`src/rtl/alu_uart_sequencer.sv`:
```
// rtl/alu_uart_sequencer.sv - UART packet sequencer driving ALU register writes, execute and result return
module alu_uart_sequencer #(
  parameter int EXEC_LAT = 2,
  parameter int TIMEOUT  = 1200000
) (
  input  logic        CLK,
  input  logic        RST_N,
  input  logic [7:0]  rx_data,
  input  logic        rx_ready,
  output logic [7:0]  tx_data,
  output logic        tx_start,
  input  logic        tx_busy,
  output logic [5:0]  alu_op,
  output logic [3:0]  alu_params,
  output logic [2:0]  alu_a,
  output logic [2:0]  alu_b,
  output logic [2:0]  alu_y,
  output logic        alu_wr_en,
  output logic [2:0]  alu_wr_idx,
  output logic [15:0] alu_wr_data,
  output logic        alu_exec,
  input  logic [15:0] alu_result,
  input  logic        alu_overflow,
  output logic        busy,
  output logic        err
);

  localparam logic [4:0] S_IDLE = 5'd0;
  localparam logic [4:0] S_R1   = 5'd1;
  localparam logic [4:0] S_R2   = 5'd2;
  localparam logic [4:0] S_R3   = 5'd3;
  localparam logic [4:0] S_R4   = 5'd4;
  localparam logic [4:0] S_R5   = 5'd5;
  localparam logic [4:0] S_R6   = 5'd6;
  localparam logic [4:0] S_R7   = 5'd7;
  localparam logic [4:0] S_WR_A = 5'd8;
  localparam logic [4:0] S_WR_B = 5'd9;
  localparam logic [4:0] S_EXEC = 5'd10;
  localparam logic [4:0] S_WAIT = 5'd11;
  localparam logic [4:0] S_TX0  = 5'd12;
  localparam logic [4:0] S_TX0G = 5'd13;
  localparam logic [4:0] S_TX1  = 5'd14;
  localparam logic [4:0] S_TX1G = 5'd15;
  localparam logic [4:0] S_TX2  = 5'd16;
  localparam logic [4:0] S_TX2G = 5'd17;

  localparam logic [23:0] TO_LAST  = 24'(TIMEOUT - 1);
  localparam logic [3:0]  LAT_LAST = 4'(EXEC_LAT - 1);

  logic [4:0]  r_state;
  logic [5:0]  r_op;
  logic [3:0]  r_params;
  logic [2:0]  r_a;
  logic [2:0]  r_b;
  logic [2:0]  r_y;
  logic [15:0] r_opa;
  logic [15:0] r_opb;
  logic [15:0] r_res;
  logic        r_ovf;
  logic [3:0]  r_wait;
  logic [23:0] r_to_cnt;
  logic [7:0]  r_tx_data;
  logic        r_tx_start;

  logic        w_in_rx;
  logic        w_hdr_ok;
  logic        w_timeout;
  logic [4:0]  w_rx_next;
  logic [7:0]  w_tx_byte;

  assign w_in_rx   = (r_state >= S_R1) && (r_state <= S_R7);
  assign w_hdr_ok  = (rx_data[7:6] == 2'b10);
  // A byte arriving in the expiry cycle takes priority over the abort.
  assign w_timeout = w_in_rx && !rx_ready && (r_to_cnt == TO_LAST);
  assign w_rx_next = (r_state == S_R7) ? S_WR_A : r_state + 5'd1;

  always_comb begin
    w_tx_byte = {7'd0, r_ovf};
    case (r_state)
      S_TX0:   w_tx_byte = r_res[7:0];
      S_TX1:   w_tx_byte = r_res[15:8];
      default: w_tx_byte = {7'd0, r_ovf};
    endcase
  end

  always_ff @(posedge CLK or negedge RST_N) begin
    if (!RST_N) begin
      r_op     <= '0;
      r_params <= '0;
      r_a      <= '0;
      r_b      <= '0;
      r_y      <= '0;
      r_opa    <= '0;
      r_opb    <= '0;
    end else if (rx_ready) begin
      case (r_state)
        S_IDLE: if (w_hdr_ok) r_op <= rx_data[5:0];
        S_R1:   r_params <= rx_data[3:0];
        S_R2: begin
          r_a <= rx_data[6:4];
          r_b <= rx_data[2:0];
        end
        S_R3:   r_y <= rx_data[2:0];
        S_R4:   r_opa[7:0]  <= rx_data;
        S_R5:   r_opa[15:8] <= rx_data;
        S_R6:   r_opb[7:0]  <= rx_data;
        S_R7:   r_opb[15:8] <= rx_data;
        default: ;
      endcase
    end
  end

  always_ff @(posedge CLK or negedge RST_N) begin
    if (!RST_N) begin
      r_state    <= S_IDLE;
      r_res      <= '0;
      r_ovf      <= 1'b0;
      r_wait     <= '0;
      r_to_cnt   <= '0;
      r_tx_data  <= '0;
      r_tx_start <= 1'b0;
    end else begin
      r_tx_start <= 1'b0;
      case (r_state)
        S_IDLE: begin
          if (rx_ready && w_hdr_ok) begin
            r_to_cnt <= '0;
            r_state  <= S_R1;
          end
        end
        S_R1, S_R2, S_R3, S_R4, S_R5, S_R6, S_R7: begin
          if (rx_ready) begin
            r_to_cnt <= '0;
            r_state  <= w_rx_next;
          end else if (w_timeout) begin
            r_state <= S_IDLE;
          end else begin
            r_to_cnt <= r_to_cnt + 24'd1;
          end
        end
        S_WR_A: r_state <= S_WR_B;
        S_WR_B: r_state <= S_EXEC;
        S_EXEC: begin
          r_wait  <= '0;
          r_state <= S_WAIT;
        end
        S_WAIT: begin
          if (r_wait == LAT_LAST) begin
            r_res   <= alu_result;
            r_ovf   <= alu_overflow;
            r_state <= S_TX0;
          end else begin
            r_wait <= r_wait + 4'd1;
          end
        end
        S_TX0, S_TX1, S_TX2: begin
          if (!tx_busy) begin
            r_tx_data  <= w_tx_byte;
            r_tx_start <= 1'b1;
            r_state    <= r_state + 5'd1;
          end
        end
        // Guard cycle: the UART raises busy one cycle after tx_start.
        S_TX0G, S_TX1G: r_state <= r_state + 5'd1;
        S_TX2G:         r_state <= S_IDLE;
        default:        r_state <= S_IDLE;
      endcase
    end
  end

  assign tx_data     = r_tx_data;
  assign tx_start    = r_tx_start;
  assign alu_op      = r_op;
  assign alu_params  = r_params;
  assign alu_a       = r_a;
  assign alu_b       = r_b;
  assign alu_y       = r_y;
  assign alu_wr_en   = (r_state == S_WR_A) || (r_state == S_WR_B);
  assign alu_wr_idx  = (r_state == S_WR_B) ? r_b : ((r_state == S_WR_A) ? r_a : 3'd0);
  assign alu_wr_data = (r_state == S_WR_B) ? r_opb : ((r_state == S_WR_A) ? r_opa : 16'd0);
  assign alu_exec    = (r_state == S_EXEC);
  assign busy        = (r_state != S_IDLE);
  assign err         = w_timeout;

endmodule

```
`config.mk`:
```
export PLATFORM = ihp-sg13g2
export DESIGN_NAME = alu_uart_sequencer
export DESIGN_NICKNAME = d
export VERILOG_FILES = /design/src/rtl/alu_uart_sequencer.sv
export SDC_FILE = /design/constraint.sdc
export NUM_CORES = 1
export LEC_CHECK = 0
export ABC_AREA = 1
export BUFFER_PORTS_ARGS = -buffer_cell sg13g2_buf_2
export CAP_MARGIN = 0
export CORE_UTILIZATION = 30
export CTS_BUF_LIST = sg13g2_buf_4 sg13g2_buf_8
export CTS_CLUSTER_SIZE = 8
export DETAILED_ROUTE_END_ITERATION = 16
export GPL_ROUTABILITY_DRIVEN = 0
export GPL_TIMING_DRIVEN = 0
export HOLD_SLACK_MARGIN = 0.05
export RECOVER_POWER = 100
export SLEW_MARGIN = 0
export SYNTH_ARGS = -nofsm -noshare
export SYNTH_HDL_FRONTEND = slang
export SYNTH_SLANG_ARGS = --single-unit
```
`constraint.sdc`:
```
create_clock -name CLK -period 3.38 [get_ports CLK]
set_input_delay 0.338 -clock CLK [delete_from_list [all_inputs] [get_ports CLK]]
set_output_delay 0.338 -clock CLK [all_outputs]
set_load 0.01 [all_outputs]
```
==> qor.csv, run 1 <==
stage;metric;value;unit
status;status;complete, but fails checks;
status;failing checks;fanout limit;
detailed_routing;vias per cell;5.96;
die;# rows;46;
detailed_routing;Remaining DRCs;0;
clocking;H-tree Lvls;4;
hold_path;Min-Delay Path Depth;2;
synthesis;Seq/Total Area, Yosys;0.581;
layout;Final Net Count;713;
placed_design;placed cell count;665;
die;Die W;211;um
layout;area of the multi-input gates;0.00326;mm^2
timing;Final Hold Slack;0.287;ns
hold_path;WHS Endpoint;alu_params[1];
synthesis;yosys warns;1;
setup_path;FF-to-FF path depth;14;
setup_path;worst reg2reg path endpoint;r_to_cnt[8];
power;leakage power total;1280;nW
timing;min Tclk post-route;2.44;ns
die;Die Area;0.0444;mm^2
power;pwr/cell area;363;mW/mm^2
timing;Final Setup Violations;0;
synthesis;post-synthesis average cell area;16.8;um^2
timing;RSZ-0062 raised after global routing;no;
setup_path;CP Class;reg -> reg;
setup_path;CP Data Required Time;3.48;ns
clocking;CTS resizes;0;
detailed_routing;DR WL/cell;27.0;um
timing;worst setup margin;0.936;ns
clocking;CTS clk-pin slew, worst paths;0.03;ns
clocking;worst-skew pair later-pin latency;0.24;ns
detailed_routing;1st-iter DRT viols;130;
detailed_routing;routed wire length;18400;um
clocking;clock sink count;110;
layout;register area;0.00539;mm^2
synthesis;Mapped Area;0.00927;mm^2
placed_design;Port Buffers;79;
layout;Finished Core Util;0.343;
die;io pins;80;
setup_path;crit path capture type;flop;
timing;Slew headroom;0.781;
timing;fin crit share;0.723;
detailed_routing;via count;4074;
global_routing;global-route usage over all layers;0.0564;
clocking;Root Driver;buf_8;
clocking;clock buffer count from CTS;17;
detailed_routing;Routed Antenna Nets;0;
layout;most frequent cells in the layout;dfrbpq_1 (110), nand2_1 (102), buf_1 (101);
detailed_routing;DR pass1 iterations;4;
setup_path;internal reg-to-reg setup slack;0.94;ns
power;maximum VDD drop;3690;uV
timing;Final Hold Fails;0;
timing;Fin Setup TNS;0;ns
layout;share of layout cells above drive strength 1;0.0950;
hold_path;Hold Crit Class;reg -> reg;
synthesis;Cells after Synth;552;
timing;max-fanout violation count;1;
setup_path;arrival time at the worst endpoint;2.54;ns
die;starting density of the core;0.304;
hold_path;Hold Crit Start;alu_params[1];
clocking;CTS tree;built;
clocking;Setup Buffers After CTS;0;
global_routing;number of global-route vias before repair;4378;
global_routing;largest net degree at the start of global routing;17;
global_routing;initial antenna violation count;0;
die;core area;0.0305;mm^2
layout;area delta synth->final;12.6;%
placed_design;Area after DPL;0.0102;mm^2
clocking;Post-CTS Hold Buffers;0;
power;overall power;3.79;mW
layout;Fillers;2039;
global_routing;first-pass GRT wire length;28500;um
global_routing;gr ovfl total;0;
layout;most common cell after layout, fill and taps aside;dfrbpq_1;
timing;worst-margin pin slew;0.548;ns
setup_path;CP max FO;8;
clocking;CTS Buffer Depth;2;
timing;Max Fclk;409;MHz
timing;fin. max-slew vios;0;
die;Die H;211;um
layout;fin cells;684;
setup_path;Critical Path Source Type;flop;
placed_design;Place WS;1.35;ns
synthesis;Yosys reg bits;110;
placed_design;dpl hpwl;14300;um
synthesis;Syn Nets;581;
run;maxcap violations;0;
layout;Diodes inserted;0;
die;Tapcells;0;
setup_path;r2r startpoint;r_state[0];
timing;Fin Clk Skew;0.00785;ns
synthesis;Synth cell types;28;
layout;final instance area;0.0104;mm^2
[cell type report]
cell class                 count  share of cell area
inverter                      64              0.0334
sequential                   110               0.516
clock buffer                  17              0.0384
buffer                        19              0.0155
multi-input combinational    359               0.312
timing repair buffer         113              0.0834
clock inverter                 2             0.00104
[synth_stat cells]
cell      count  area share
and3_1        2      0.0027
a21oi_1      16       0.016
buf_8         2      0.0051
nand3_1      13       0.013
buf_1        11      0.0086
nand2b_1      2      0.0020
nor2b_1       7      0.0068
nor3_1       14       0.014
mux2_1       17       0.033
nor3_2       14       0.025
o21ai_1      83       0.081
nor2_2        5      0.0059
nor2_1       50       0.039
nor4_1        4      0.0047
nor2b_2       3      0.0041
a22oi_1       8      0.0094
buf_4         3      0.0047
inv_2         4      0.0031
nand4_1       5      0.0059
nand2_1     102       0.080
a21oi_2       1      0.0016
a221oi_1      2      0.0031
a21o_1        2      0.0027
nand2_2       7      0.0082
buf_2         3      0.0029
dfrbpq_1    110        0.58
inv_1        60       0.035
and2_1        2      0.0020
[per-layer routing]
metal	vias to the layer above	track usage	routed length [um]
Metal4	0	0	202
Metal1	2168	-	-
Metal5	-	0	0
Metal2	1870	0.133	9600
Metal3	36	0.0963	8640
[critical path, cell delays in order (launching register included)]
cell,delay (ns)
dfrbpq_1,0.17
buf_1,0.11
nor2_1,0.18
inv_1,0.10
nor3_1,0.14
inv_1,0.12
nor2_1,0.11
nor2_1,0.07
o21ai_1,0.07
dlygate4sd3_1,0.44
buf_1,0.17
nor2_1,0.18
buf_1,0.14
buf_1,0.16
nor3_1,0.13
[state kept, by name (all words and copies together) (netlist names)]
name / count
r_opa: 16
r_opb: 16
r_wait: 4
alu_a: 3
alu_b: 3
alu_y: 3
tx_start: 1
alu_params: 4
r_state: 5
r_res: 16
r_ovf: 1
alu_op: 6
tx_data: 8
r_to_cnt: 24
[report_power, final]
group | internal (mW) | switching [mW]
Clock | 0.369 | 0.304
Sequential | 2.22 | 0.111
Combinational | 0.282 | 0.500
Total | 2.87 | 0.915
[cells by family after synthesis]
logic type | count (synthesis) | share of synthesized area
buf+inv | 83 | 0.0597
compound gates | 112 | 0.114
flops | 110 | 0.581
simple gates | 230 | 0.212
mux | 17 | 0.0333
[worst max path at each step]
stage / startpoint / end / slack [ns] / cells past startpoint
2_1_floorplan: rx_ready / r_to_cnt[6] / 2.02 / 12
3_3_place_gp: RST_N / r_opb[5] / 1.39 / 1
3_5_place_dp: rx_data[7] / r_to_cnt[15] / 1.35 / 12
4_1_cts: r_state[4] / alu_wr_data[10] / 1.11 / 12
5_1_grt: r_state[1] / r_to_cnt[20] / 0.61 / 14
6_report: r_state[0] / r_to_cnt[8] / 0.94 / 14
Note: power is estimated with default switching activity, not from simulation.
==> run 2: changes to the inputs <==
clock period = 2.1 ns   (was 3.38 ns; I/O delays follow)
==> qor.csv, run 2 (same netlist as run 1, synthesis figures left out) <==
stage;metric;value;unit;change
clocking;worst-skew pair later-pin latency;0.24;ns;about the same
setup_path;delay of the slowest critical-path stage;0.24;ns;was 0.44 ns
power;Cell Int Power;4.70;mW;was 2.87 mW
timing;fin crit share;0.916;;was 0.723
power;overall power;6.22;mW;was 3.79 mW
die;Die W;211;um;unchanged
setup_path;CP delay by family, top;buffers and inverters;;unchanged
layout;area delta synth->final;14.5;%;was 12.6%
setup_path;Critical Path Source Type;flop;;unchanged
run;maxcap violations;0;;unchanged
status;failing checks;fanout limit;;unchanged
die;Die Area;0.0444;mm^2;unchanged
timing;max-fanout violation count;1;;unchanged
die;io pins;80;;unchanged
die;Die H;211;um;unchanged
power;switching power;1.52;mW;was 0.915 mW
setup_path;arrival time at the worst endpoint;2.04;ns;was 2.54 ns
layout;Diodes inserted;0;;unchanged
detailed_routing;vias per cell;5.91;;was 5.96
hold_path;Hold Crit Class;in -> reg;;was reg -> reg
power;leakage power total;1280;nW;about the same
timing;Max Fclk;520;MHz;was 409 MHz
timing;Final Hold Fails;0;;unchanged
global_routing;number of global-route vias before repair;4378;;unchanged
detailed_routing;DR WL/cell;26.9;um;was 27.0 um
detailed_routing;routed wire length;18500;um;was 18400 um
detailed_routing;DR pass1 iterations;5;;was 4
clocking;CTS clk-pin slew, worst paths;0.03;ns;about the same
setup_path;CP bufs+invs;6;;was 7
status;status;complete, but fails checks;;unchanged
detailed_routing;WL Metal3;8640;um;about the same
clocking;clock buffer count from CTS;17;;unchanged
clocking;CTS Buffer Depth;2;;unchanged
setup_path;internal reg-to-reg setup slack;0.18;ns;was 0.94 ns
power;maximum VDD drop;7180;uV;was 3690 uV
layout;Biggest register;r_to_cnt;;unchanged
clocking;Root Driver;buf_8;;unchanged
timing;Final Setup Violations;0;;unchanged
layout;max FFs per register;24;;unchanged
power;combinational share of power;0.222;;was 0.206
detailed_routing;Routed Antenna Nets;0;;unchanged
setup_path;CP Data Required Time;2.22;ns;was 3.48 ns
global_routing;global-route usage over all layers;0.0564;;unchanged
timing;Fin Setup TNS;0;ns;unchanged
timing;Slew headroom;0.781;;about the same
power;pwr/cell area;586;mW/mm^2;was 363 mW/mm^2
detailed_routing;via count;4063;;was 4074
die;# rows;46;;unchanged
global_routing;largest net degree at the start of global routing;17;;unchanged
placed_design;Port Buffers;79;;unchanged
timing;Fin Clk Skew;0.00780;ns;was 0.00785 ns
die;core area;0.0305;mm^2;unchanged
layout;final instance area;0.0106;mm^2;was 0.0104 mm^2
power;Clk pwr share;0.174;;was 0.178
setup_path;CP Class;reg -> reg;;unchanged
layout;most frequent cells in the layout;dfrbpq_1 (110), nand2_1 (101), o21ai_1 (83);;was dfrbpq_1 (110), nand2_1 (102), buf_1 (101)
detailed_routing;Remaining DRCs;0;;unchanged
placed_design;dpl hpwl;14300;um;unchanged
placed_design;Area after DPL;0.0102;mm^2;unchanged
setup_path;most used cell, CP;buf_1;;
clocking;H-tree Lvls;4;;unchanged
timing;fin. max-slew vios;0;;unchanged
layout;most common cell after layout, fill and taps aside;dfrbpq_1;;unchanged
global_routing;gr ovfl total;0;;unchanged
power;sequential share of power;0.604;;was 0.616
layout;share of layout cells above drive strength 1;0.156;;was 0.0950
setup_path;crit path capture type;flop;;unchanged
detailed_routing;Metal4 Wirelength;208;um;was 202 um
setup_path;critical path, cell by cell;inv_1, nand2_2, nor2_2, inv_2, nor2_1, nand2_1, dlygate4sd2_1, buf_1, buf_1, buf_1, mux2_1;;was buf_1, nor2_1, inv_1, nor3_1, inv_1, nor2_1, nor2_1, o21ai_1, dlygate4sd3_1, buf_1, nor2_1, buf_1, buf_1, nor3_1
clocking;CTS tree;built;;unchanged
detailed_routing;1st-iter DRT viols;155;;was 130
layout;Final Net Count;716;;was 713
timing;worst-margin pin slew;0.548;ns;about the same
setup_path;Slowest-stage cell, CP;dlygate4sd2_1;;was dlygate4sd3_1
die;Tapcells;0;;unchanged
detailed_routing;wl on Metal2;9630;um;was 9600 um
power;Switching Fraction;0.244;;was 0.242
die;starting density of the core;0.304;;unchanged
global_routing;initial antenna violation count;0;;unchanged
setup_path;CP max FO;8;;unchanged
timing;min Tclk post-route;1.92;ns;was 2.44 ns
layout;Fillers;2029;;was 2039
clocking;clock sink count;110;;unchanged
global_routing;first-pass GRT wire length;28500;um;unchanged
timing;Final Hold Slack;0.164;ns;was 0.287 ns
run 2: cell count changes in the layout (fill, tap and decap cells not counted), sizes merged:
cell,before,now
dlygate4sd3,1,0
buf,147,151
run 2: stage by stage:
| stage | util | setup WS, ns | instances |
|---|---|---|---|
| after CTS | 0.350 | 0.0262 | 684 |
| after detailed placement | 0.336 | 0.118 | 665 |
| after floorplan | - | 0.795 | 552 |
| after global placement | 0.328 | 0.235 | 631 |
| final | 0.348 | 0.177 | 687 |
| after global routing | 0.348 | -0.00950 | 687 |
run 2: final cells by class:
type	instances	area [um^2]	share of cell area
Multi-Input combinational cell	359	3330	0.314
Timing Repair Buffer	116	933	0.0879
Clock buffer	17	401	0.0378
Clock inverter	2	10.9	0.00103
Inverter	64	356	0.0335
Buffer	19	194	0.0183
Sequential cell	110	5390	0.508
run 2: worst paths after layout:
kind	depth (start not counted)	from	endpoint
max in group asynchronous	4	RST_N	r_res[12]
min reg2reg	2	alu_params[1]	alu_params[1]
min	2	alu_result[8]	r_res[8]
min in group asynchronous	2	RST_N	r_to_cnt[21]
max	11	r_state[4]	r_res[7]
max reg2reg	11	r_state[4]	r_res[7]
run 2: power by group through the flow:
stage / sequential, mW / clock [mW] / combinational, mW
CTS: 3.76 / 1.11 / 1.44
floorplan: 3.80 / 0 / 0.835
global route: 3.80 / 1.17 / 1.55
detailed placement: 3.79 / 0 / 1.43
finish: 3.76 / 1.08 / 1.38
global placement: 3.79 / 0 / 1.36
run 2: worst register-to-register path: cells and delay by family (launching register included):
family | cells | stage delay (ns)
buf+inv | 6 | 1.00
flops | 1 | 0.20
mux | 1 | 0.18
simple gates | 4 | 0.44
run 2: timing repair:
| action | 4_1_cts | 5_1_grt |
|---|---|---|
| setup buffers | 0 | 3 |
| resized for setup | 1 | 4 |
| setup endpoints to repair | 7 | 16 |
| pin swaps | 0 | 2 |
| cloned | 0 | 0 |
| hold buffers | 0 | 0 |
run 2: routing by layer:
layer	share of wire	track usage	up-vias
Metal2	0.52	0.133	1861
Metal4	0.011	0	0
Metal5	0	0	-
Metal3	0.47	0.0963	32
Metal1	-	-	2170
==> run 3: changes to the inputs <==
BUFFER_PORTS_ARGS = not set   (was -buffer_cell sg13g2_buf_2)
CTS_CLUSTER_DIAMETER = 40   (was not set)
DONT_BUFFER_PORTS = 1   (was not set)
==> qor.csv, run 3 (same netlist as run 1, synthesis figures left out) <==
stage;metric;value;unit;change
layout;Fillers;1955;;was 2029
timing;Max Fclk;534;MHz;was 520 MHz
global_routing;gr ovfl total;0;;unchanged
power;sequential share of power;0.638;;was 0.604
detailed_routing;DR WL/cell;29.1;um;was 26.9 um
placed_design;Area after DPL;0.00939;mm^2;was 0.0102 mm^2
status;status;complete, but fails checks;;unchanged
clocking;worst-skew pair later-pin latency;0.24;ns;about the same
power;pwr/cell area;616;mW/mm^2;was 586 mW/mm^2
power;Switching Fraction;0.238;;was 0.244
setup_path;Slowest-stage cell, CP;dfrbpq_1;;was dlygate4sd2_1
placed_design;dpl hpwl;12700;um;was 14300 um
timing;worst-margin pin slew;0.562;ns;was 0.548 ns
clocking;CTS tree;built;;unchanged
detailed_routing;via count;3746;;was 4063
setup_path;r2r startpoint;r_state[1];;was r_state[4]
setup_path;CP Data Required Time;2.20;ns;was 2.22 ns
hold_path;Hold Crit Class;in -> async;;was in -> reg
timing;Slew headroom;0.776;;was 0.781
setup_path;internal reg-to-reg setup slack;0.23;ns;was 0.18 ns
power;combinational share of power;0.182;;was 0.222
global_routing;global-route usage over all layers;0.0526;;was 0.0564
layout;register area;0.00539;mm^2;unchanged
detailed_routing;1st-iter DRT viols;149;;was 155
clocking;clock buffer count from CTS;17;;unchanged
setup_path;CP Class;reg -> reg;;unchanged
clocking;H-tree Lvls;4;;unchanged
layout;Diodes inserted;0;;unchanged
power;maximum VDD drop;6790;uV;was 7180 uV
setup_path;delay of the slowest critical-path stage;0.17;ns;was 0.24 ns
global_routing;GRT Metal2 Usage;0.125;;was 0.133
power;Cell Int Power;4.60;mW;was 4.70 mW
timing;Final Hold Fails;0;;unchanged
global_routing;busiest grt layer;Metal2;;unchanged
layout;Final Net Count;617;;was 716
run;maxcap violations;0;;unchanged
detailed_routing;Remaining DRCs;0;;unchanged
global_routing;largest net degree at the start of global routing;111;;was 17
power;switching power;1.44;mW;was 1.52 mW
die;Tapcells;0;;unchanged
clocking;Root Driver;buf_8;;unchanged
layout;Biggest register;r_to_cnt;;unchanged
timing;Fin Clk Skew;0.00624;ns;was 0.00780 ns
timing;max-fanout violation count;1;;unchanged
layout;final instance area;0.00981;mm^2;was 0.0106 mm^2
power;Clk pwr share;0.179;;was 0.174
clocking;clock sink count;110;;unchanged
die;# rows;46;;unchanged
setup_path;Setup crit start;r_state[1];;was r_state[4]
die;starting density of the core;0.304;;unchanged
layout;most common cell after layout, fill and taps aside;dfrbpq_1;;unchanged
timing;Final Hold Slack;0.0906;ns;was 0.164 ns
setup_path;worst reg2reg path endpoint;r_to_cnt[17];;was r_res[7]
die;core area;0.0305;mm^2;unchanged
clocking;CTS clk-pin slew, worst paths;0.03;ns;about the same
die;io pins;80;;unchanged
global_routing;Metal4 Track Usage GR;0;;unchanged
setup_path;FF-to-FF path depth;14;;was 11
power;leakage power total;1340;nW;was 1280 nW
layout;most frequent cells in the layout;dfrbpq_1 (110), nand2_1 (102), o21ai_1 (83);;was dfrbpq_1 (110), nand2_1 (101), o21ai_1 (83)
die;Die Area;0.0444;mm^2;unchanged
placed_design;Port Buffers;0;;was 79
detailed_routing;Routed Antenna Nets;0;;unchanged
global_routing;number of global-route vias before repair;3956;;was 4378
global_routing;first-pass GRT wire length;26500;um;was 28500 um
die;Die H;211;um;unchanged
timing;min Tclk post-route;1.87;ns;was 1.92 ns
detailed_routing;routed wire length;17100;um;was 18500 um
layout;area delta synth->final;5.77;%;was 14.5%
layout;max FFs per register;24;;unchanged
timing;fin. max-slew vios;0;;unchanged
global_routing;initial antenna violation count;0;;unchanged
setup_path;crit path capture type;flop;;unchanged
detailed_routing;DR pass1 iterations;4;;was 5
status;failing checks;fanout limit;;unchanged
setup_path;arrival time at the worst endpoint;1.97;ns;was 2.04 ns
global_routing;GR Layer Usage Metal3;0.0893;;was 0.0963
setup_path;CP max FO;8;;unchanged
setup_path;critical path, cell by cell;buf_2, nor2_2, inv_1, nor3_2, inv_2, nor2_1, nor2_1, o21ai_1, buf_8, buf_1, nor2_2, buf_8, buf_2, a221oi_1;;was inv_1, nand2_2, nor2_2, inv_2, nor2_1, nand2_1, dlygate4sd2_1, buf_1, buf_1, buf_1, mux2_1
timing;Final Setup Violations;0;;unchanged
clocking;CTS Buffer Depth;2;;unchanged
setup_path;Critical Path Source Type;flop;;unchanged
die;Die W;211;um;unchanged
timing;fin crit share;0.891;;was 0.916
layout;area of the multi-input gates;0.00333;mm^2;about the same
detailed_routing;vias per cell;6.37;;was 5.91
layout;share of layout cells above drive strength 1;0.104;;was 0.156
-- run 3: changes by cell type in the layout (fill, tap and decap cells not counted) --
cell,previous run,this run
inv_1,62,63
buf_4,2,3
dlygate4sd2_1,1,0
buf_1,79,25
inv_2,4,3
nand2_1,101,102
nand2_2,8,7
buf_2,51,6
-- run 3: critical path: cells and delay by family (launching register included) --
kind            cells  cell delay [ns]
flops               1             0.17
buf+inv             7             0.82
simple gates        5             0.56
compound gates      2             0.18
-- run 3: final cells by class --
type                            count  share of cell area
Buffer                             19              0.0202
Clock buffer                       17              0.0409
Clock inverter                      2             0.00111
Inverter                           64              0.0361
Multi-Input combinational cell    359               0.339
Sequential cell                   110               0.549
Timing Repair Buffer               17              0.0131
-- run 3: through the flow --
step           worst slack, ns  setup TNS [ns]  instances  power (mW)   util
6_report                 0.228               0        588        6.04  0.322
5_1_grt               -0.00443        -0.00443        588        6.34  0.322
4_1_cts                 0.0191               0        587        6.07  0.322
3_5_place_dp             0.159               0        568        4.99  0.308
3_3_place_gp             0.444               0        552        4.93  0.304
2_1_floorplan            0.795               0        552        4.63      -
-- run 3: worst max path at each step --
stage	end	cells after the start
global placement	r_to_cnt[5]	13
detailed placement	r_to_cnt[17]	14
finish	r_to_cnt[17]	14
floorplan	r_to_cnt[17]	10
global route	r_to_cnt[17]	14
CTS	alu_wr_data[10]	11
-- run 3: power by group through the flow --
stage               combinational [mW]  sequential [mW]  clock [mW]
finish                            1.10             3.85        1.08
global route                      1.26             3.90        1.18
CTS                               1.10             3.87        1.11
detailed placement                1.09             3.89           0
global placement                  1.04             3.89           0
floorplan                        0.835             3.80           0
-- run 3: timing repair --
action | CTS | global route
endpoints found under the setup margin | 0 | 16
hold buffers | 0 | 0
gates resized for setup | 0 | 4
setup buffers | 0 | 1
-- run 3: metal layers --
metal / wire (um) / vias to the layer above
Metal1: - / 1986
Metal2: 8520 / 1703
Metal3: 8070 / 54
Metal4: 462 / 3
Metal5: 37 / -
